File: src/rtl/mem_responder_if.sv
// ----------------------------------------------------------------------------
// mem_responder_if
// Request/response bundle between a multicycle datapath and mem_responder.
//   req    : access request (master -> slave)
//   we     : 1 = write, 0 = read, qualified by req
//   addr   : 16-bit word address
//   wdata  : 16-bit write data
//   rdata  : registered read data, held until the next ack (slave -> master)
//   ack    : one-cycle completion pulse
//   err    : out-of-range flag, valid only with ack
//   busy   : responder not in IDLE
//   state  : FSM debug view (IDLE=0, WAIT=1, RESP=2)
// Modports: master (datapath side), slave (responder side).
// ----------------------------------------------------------------------------
interface mem_responder_if;
    logic        req;
    logic        we;
    logic [15:0] addr;
    logic [15:0] wdata;
    logic [15:0] rdata;
    logic        ack;
    logic        err;
    logic        busy;
    logic [1:0]  state;

    modport master (
        output req, we, addr, wdata,
        input  rdata, ack, err, busy, state
    );

    modport slave (
        input  req, we, addr, wdata,
        output rdata, ack, err, busy, state
    );
endinterface

File: src/rtl/mem_responder.sv
// ----------------------------------------------------------------------------
// mem_responder
// Single-port 2**ADDR_W x 16-bit word memory that answers one request at a
// time through an IDLE -> (WAIT) -> RESP handshake.
//   clk  : single clock, rising edge
//   nrst : asynchronous active-low reset (control/output registers only;
//          memory contents are never reset)
//   bus  : mem_responder_if.slave (req/we/addr/wdata in,
//          rdata/ack/err/busy/state out)
// Parameters:
//   ADDR_W      : log2 of memory depth in words
//   WAIT_CYCLES : wait states between acceptance and response
// Optional feature macro: MEM_WAIT_EN
//   defined   -> WAIT state plus down-counter; ack WAIT_CYCLES+1 edges after
//                the request is presented
//   undefined -> IDLE goes straight to RESP; WAIT_CYCLES is unused
// ----------------------------------------------------------------------------
module mem_responder #(
    parameter int unsigned ADDR_W      = 8,
    parameter int unsigned WAIT_CYCLES = 2
) (
    input  logic           clk,
    input  logic           nrst,
    mem_responder_if.slave bus
);

    localparam int unsigned Depth = 2 ** ADDR_W;

    typedef enum logic [1:0] {
        StIdle = 2'd0,
        StWait = 2'd1,
        StResp = 2'd2
    } state_e;

`ifdef MEM_WAIT_EN
    localparam bit          UseWait = (WAIT_CYCLES > 0);
    // Counter holds WAIT_CYCLES-1 down to 0, one WAIT cycle per value.
    localparam int unsigned CntW    = (WAIT_CYCLES > 1) ? $clog2(WAIT_CYCLES) : 1;
    localparam logic [CntW-1:0] CntLoad =
        CntW'((WAIT_CYCLES > 0) ? (WAIT_CYCLES - 1) : 0);

    logic [CntW-1:0] r_cnt;
`endif

    state_e            r_state;
    state_e            w_state_d;

    logic [15:0]       r_addr;
    logic [15:0]       r_wdata;
    logic              r_we;
    logic [15:0]       r_rdata;
    logic              r_err;
    logic [15:0]       r_mem [Depth];

    logic              w_accept;
    logic              w_enter_resp;
    logic              w_acc_we;
    logic [15:0]       w_acc_addr;
    logic [15:0]       w_acc_wdata;
    logic              w_oor;
    logic [ADDR_W-1:0] w_idx;
    logic              w_mem_we;
    logic              w_ack;

    // In IDLE the live inputs are the access (no-wait path enters RESP on the
    // accept edge); elsewhere the captured copy is used so mid-access input
    // changes are ignored.
    assign w_accept     = (r_state == StIdle) && bus.req;
    assign w_acc_we     = (r_state == StIdle) ? bus.we    : r_we;
    assign w_acc_addr   = (r_state == StIdle) ? bus.addr  : r_addr;
    assign w_acc_wdata  = (r_state == StIdle) ? bus.wdata : r_wdata;
    assign w_oor        = (w_acc_addr[15:ADDR_W] != '0);
    assign w_idx        = w_acc_addr[ADDR_W-1:0];
    // RESP always exits to IDLE, so a RESP next-state only occurs on entry.
    assign w_enter_resp = (w_state_d == StResp);
    // nrst gate: a req held high during reset would otherwise look like an
    // IDLE->RESP write to the reset-less memory.
    assign w_mem_we     = nrst && w_enter_resp && w_acc_we && !w_oor;

    // ---------------------------------------------------------------- state
    always_ff @(posedge clk or negedge nrst) begin
        if (!nrst) begin
            r_state <= StIdle;
        end else begin
            r_state <= w_state_d;
        end
    end

    // ----------------------------------------------------------- next state
    always_comb begin
        w_state_d = StIdle;
        case (r_state)
            StIdle: begin
                if (bus.req) begin
`ifdef MEM_WAIT_EN
                    w_state_d = UseWait ? StWait : StResp;
`else
                    w_state_d = StResp;
`endif
                end else begin
                    w_state_d = StIdle;
                end
            end
            StWait: begin
`ifdef MEM_WAIT_EN
                w_state_d = (r_cnt == '0) ? StResp : StWait;
`else
                w_state_d = StIdle;
`endif
            end
            StResp:  w_state_d = StIdle;
            default: w_state_d = StIdle;
        endcase
    end

    // ------------------------------------------------- request / response
    always_ff @(posedge clk or negedge nrst) begin
        if (!nrst) begin
            r_addr  <= '0;
            r_wdata <= '0;
            r_we    <= 1'b0;
            r_rdata <= '0;
            r_err   <= 1'b0;
`ifdef MEM_WAIT_EN
            r_cnt   <= '0;
`endif
        end else begin
            if (w_accept) begin
                r_addr  <= bus.addr;
                r_wdata <= bus.wdata;
                r_we    <= bus.we;
            end
`ifdef MEM_WAIT_EN
            if (w_accept) begin
                r_cnt <= CntLoad;
            end else if ((r_state == StWait) && (r_cnt != '0)) begin
                r_cnt <= r_cnt - 1'b1;
            end
`endif
            if (w_enter_resp) begin
                r_err <= w_oor;
                if (w_oor) begin
                    r_rdata <= '0;
                end else if (!w_acc_we) begin
                    r_rdata <= r_mem[w_idx];
                end
            end
        end
    end

    // Memory array: intentionally no reset.
    always_ff @(posedge clk) begin
        if (w_mem_we) begin
            r_mem[w_idx] <= w_acc_wdata;
        end
    end

    // -------------------------------------------------------------- outputs
    always_comb begin
        w_ack     = (r_state == StResp);
        bus.ack   = w_ack;
        bus.err   = w_ack && r_err;
        bus.busy  = (r_state != StIdle);
        bus.state = r_state;
        bus.rdata = r_rdata;
    end

endmodule

File: src/flat_wrapper.sv
// flat-port wrapper written by rule: the top's interface ports become plain ports
module mem_responder_flat 
#(
    parameter int unsigned ADDR_W      = 8,
    parameter int unsigned WAIT_CYCLES = 2
)
  (clk, nrst, bus_req, bus_we, bus_addr, bus_wdata, bus_rdata, bus_ack, bus_err, bus_busy, bus_state);
  mem_responder_if bus_i ();
  input  logic clk;
  input  logic nrst;
  input wire logic [$bits(bus_i.req)-1:0] bus_req;
  input wire logic [$bits(bus_i.we)-1:0] bus_we;
  input wire logic [$bits(bus_i.addr)-1:0] bus_addr;
  input wire logic [$bits(bus_i.wdata)-1:0] bus_wdata;
  output wire logic [$bits(bus_i.rdata)-1:0] bus_rdata;
  output wire logic [$bits(bus_i.ack)-1:0] bus_ack;
  output wire logic [$bits(bus_i.err)-1:0] bus_err;
  output wire logic [$bits(bus_i.busy)-1:0] bus_busy;
  output wire logic [$bits(bus_i.state)-1:0] bus_state;
  assign bus_i.req = bus_req;
  assign bus_i.we = bus_we;
  assign bus_i.addr = bus_addr;
  assign bus_i.wdata = bus_wdata;
  assign bus_rdata = bus_i.rdata;
  assign bus_ack = bus_i.ack;
  assign bus_err = bus_i.err;
  assign bus_busy = bus_i.busy;
  assign bus_state = bus_i.state;
  mem_responder #(.ADDR_W(ADDR_W), .WAIT_CYCLES(WAIT_CYCLES)) u_core (.clk(clk), .nrst(nrst), .bus(bus_i));
endmodule
File: config.mk
export PLATFORM = ihp-sg13g2
export DESIGN_NAME = mem_responder_flat
export DESIGN_NICKNAME = d
export VERILOG_FILES = /design/src/rtl/mem_responder_if.sv /design/src/rtl/mem_responder.sv /design/src/flat_wrapper.sv
export SDC_FILE = /design/constraint.sdc
export NUM_CORES = 2
export LEC_CHECK = 0
export ABC_CLOCK_PERIOD_IN_PS = 1750
export BUFFER_PORTS_ARGS = -buffer_cell sg13g2_buf_2
export CORE_MARGIN = 20
export CORE_UTILIZATION = 56
export CTS_CLUSTER_SIZE = 6
export DETAILED_ROUTE_END_ITERATION = 10
export PLACE_DENSITY = 0.77
export SYNTH_ARGS = -nofsm -noshare
export SYNTH_HDL_FRONTEND = slang
export SYNTH_SLANG_ARGS = --single-unit
File: constraint.sdc
create_clock -name clk -period 1.75 [get_ports clk]
set_clock_uncertainty 0.1 [all_clocks]
set_input_delay 0.175 -clock clk [delete_from_list [all_inputs] [get_ports clk]]
set_output_delay 0.175 -clock clk [all_outputs]
set_load 0.02 [all_outputs]
==> flow_summary.ini <==
[pwr]
power.switching_uw = 43800
vdd_drop_max_uv = 15900
p_int_uw = 214000
power_frac_clock = 0.434
power_per_cell_area_nw_per_um2 = 543
leakage_uw = 16.5
pwr-share-seq = 0.497
power_frac_comb = 0.069
switching_share = 0.170

[grt]
grt_start_max_net_pins = 17
grt_pass1_wl_mm = 1350
use_metal2 = 0.385
antenna_found_initial = 3
grt_pass1_vias = 162000
overflow = 0
grtUsagemetal4 = 0.0253
use_metal3 = 0.242
grt.total_usage = 0.161
busiest_layer = Metal2

[timing]
worst_pin_slew_ps = 692
slew-limit-headroom = 0.724
drv_fanout = 4
setup_viol = 4116
rsz0062_at_grt = true
hold_viol_final = 0
period_needed_ps = 3060
worst_slack_ps = -1310
hold-worst-slack_ps = 180
tns_ps = -2129240
fmax_mhz = 326
drv_slew = 0
min_period_over_period = 1.75

[critical_path]
critPathKind = reg -> reg
crit_arrival_ps = 3410
r2r_slack_ps = -1310
cp_data_required_time_ps = 2100
path_cells = buf_8 -> nand2b_1 -> o21ai_1 -> buf_8 -> and2_2 -> buf_1 -> buf_4 -> buf_2 -> buf_1 -> a22oi_1 -> nand4_1 -> buf_4 -> a22oi_1 -> buf_2 -> nand4_1 -> nor2_2 -> o21ai_1
worst_setup_path_end_kind = flip-flop
cp_top_family = simple AND/OR/NAND/NOR gates
worstPathMaxFanout = 7
crit_buf_inv = 8
cp_slowest_stage_delay_ps = 570
cp-start-kind = flip-flop
cp_slowest_cell = nand4_1

[placed_design]
io_buffer_count = 55
gp_congestion = 0.551
dp_hpwl_mm = 677

[worst_hold_path]
hp-class = reg -> reg

[clock_network]
root_buffer = buf_16
worstSkewPairLatency_ps = 590
clk_pin_slew_ps = 20
cts_tree = built
htreeDepth = 7
cts_buffers = 887
clk_path_buf_depth = 5
cts_sinks = 4138

[floorplanning]
die_x_um = 854
rows = 214
core_um2 = 659000
initial_core_util = 0.564
io_pins = 57
die_h_um = 854
taps = 0
die-area_um2 = 730000

[synth]
synth_comb_area_leader = compound AO/OA/AOI/OAI gates
synth_xor_xnor_area_share = 0
syn_area_um2 = 371000
postSynthCellCount = 18000
yosys.area_share.simple = 0.102
ys_types = 37
synth_compound_area_frac = 0.140
synthMuxAreaShare = 0.103
syn_avg_cell_area_um2 = 20.7
ys.warnings.count = 1
yosysSeqAreaShare = 0.546
synth-seq-cells = 4138
synthFlopType = dfrbpq_1

[layout]
regArea_um2 = 203000
flow.area_growth_from_synthesis_pct = 28.1
nFillCells = 24400
fin_nets = 25400
drive_gt1_frac = 0.206
multi_input_area_um2 = 129000

[drt]
dr.first_iter.drc_count = 14700
routed_wirelength_mm = 961
detail-route-antenna-nets = 0
drc = 0
drt_pass1_iterations = 5
routedWlPerCell_um = 37.8
vias = 168000
vias_per_cell = 6.62

[run_status]
status = finished, violations left
violations = fanout limit, setup timing

[job]
drv_cap = 0
synth_stat cells (all sizes together) (20+ instances only):
cell type	instances	area, um^2
buf	2086	40100
a22oi	859	9320
dfrbpq	4138	203000
mux4	374	14300
nor2	3596	26600
nand2b	22	243
a21oi	3388	35800
nand2	1042	7620
mux2	1322	24000
and2	22	201
nand4	235	2560
nor2b	20	192
nand3	54	490
o21ai	763	6920
metal layers:
metal | vias to the layer above | routed length [um]
Metal1 | 77100 | -
Metal3 | 10200 | 391000
Metal4 | 317 | 97500
Metal5 | - | 10800
Metal2 | 80900 | 461000
power by group through the flow:
stage | logic, uW | registers, uW | clock network [uW]
detailed placement | 16000 | 129000 | 0
global route | 18300 | 128000 | 115000
floorplan | 9390 | 129000 | 0
CTS | 16700 | 128000 | 111000
finish | 17700 | 128000 | 112000
global placement | 15800 | 129000 | 0
worst min-delay path, delay by kind of cell, from the launching register on:
kind	cells	cell delay, ps
simple gates	1	40
flops	1	170
compound gates	1	40
cell families (layout without fill, tap and decap cells):
family	count (synthesis)	count (layout)
other	2	4101
AND/OR/NAND/NOR	5002	5002
flip-flops	4138	4138
AO/OA/AOI/OAI	5016	5016
multiplexers	1696	1696
buffers and inverters	2097	5484
flip-flops by register name (all words and copies together), names as in the netlist:
register	cells
u_core.r_err	1
u_core.r_addr	8
u_core.bus.rdata	16
u_core.r_wdata	16
u_core.bus.state	1
u_core.r_mem	4096
cell type report:
class	count	share of cell area
Antenna cell	4	0.0000458
Clock buffer	941	0.0894
Clock inverter	1	0.0000153
Inverter	11	0.000141
Multi-Input combinational cell	11700	0.270
Sequential cell	4138	0.426
Tie cell	4097	0.0625
Timing Repair Buffer	4531	0.151
per-stage QoR:
step | utilization | setup slack, ps | cell area (um^2) | total power (uW) | std cells
2_1_floorplan | - | -36.4 | 401000 | 139000 | 22000
3_3_place_gp | 0.648 | -1620 | 427000 | 145000 | 24300
3_5_place_dp | 0.648 | -1620 | 427000 | 145000 | 24300
4_1_cts | 0.718 | -1310 | 473000 | 256000 | 25300
5_1_grt | 0.722 | -1470 | 476000 | 262000 | 25400
6_report | 0.722 | -1310 | 476000 | 258000 | 25400
cells in the final DEF (no fill, tap or decap), drive strengths merged, types with 54 or more instances in the layout:
master / n
a21oi: 3388
o21ai: 763
buf: 5413
mux2: 1322
nand2: 1042
nor2: 3596
tiehi: 4096
dlygate4sd3: 59
mux4: 374
dfrbpq: 4138
a22oi: 859
nand4: 235
nand3: 54
path summary, 6_finish.rpt:
check	startpoint	endpoint	cells past startpoint
max	u_core.bus.state[1]	u_core.bus.rdata[0]	17
min in group asynchronous	nrst	u_core.r_addr[4]	3
max in group asynchronous	nrst	u_core.bus.rdata[9]	5
min reg2reg	u_core.r_mem[248][3]	u_core.r_mem[248][3]	2
min	u_core.r_mem[248][3]	u_core.r_mem[248][3]	2
max reg2reg	u_core.bus.state[1]	u_core.bus.rdata[0]	17
timing repair:
action                                  4_1_cts  5_1_grt
cloned                                        0        0
endpoints found under the hold margin       443        0
setup buffers                                79      100
gates resized for setup                     210      262
pin swaps                                   105      112
hold buffers                                 59        0
endpoints found under the setup margin     4116     4130
Power figures use the tool's default switching activity.
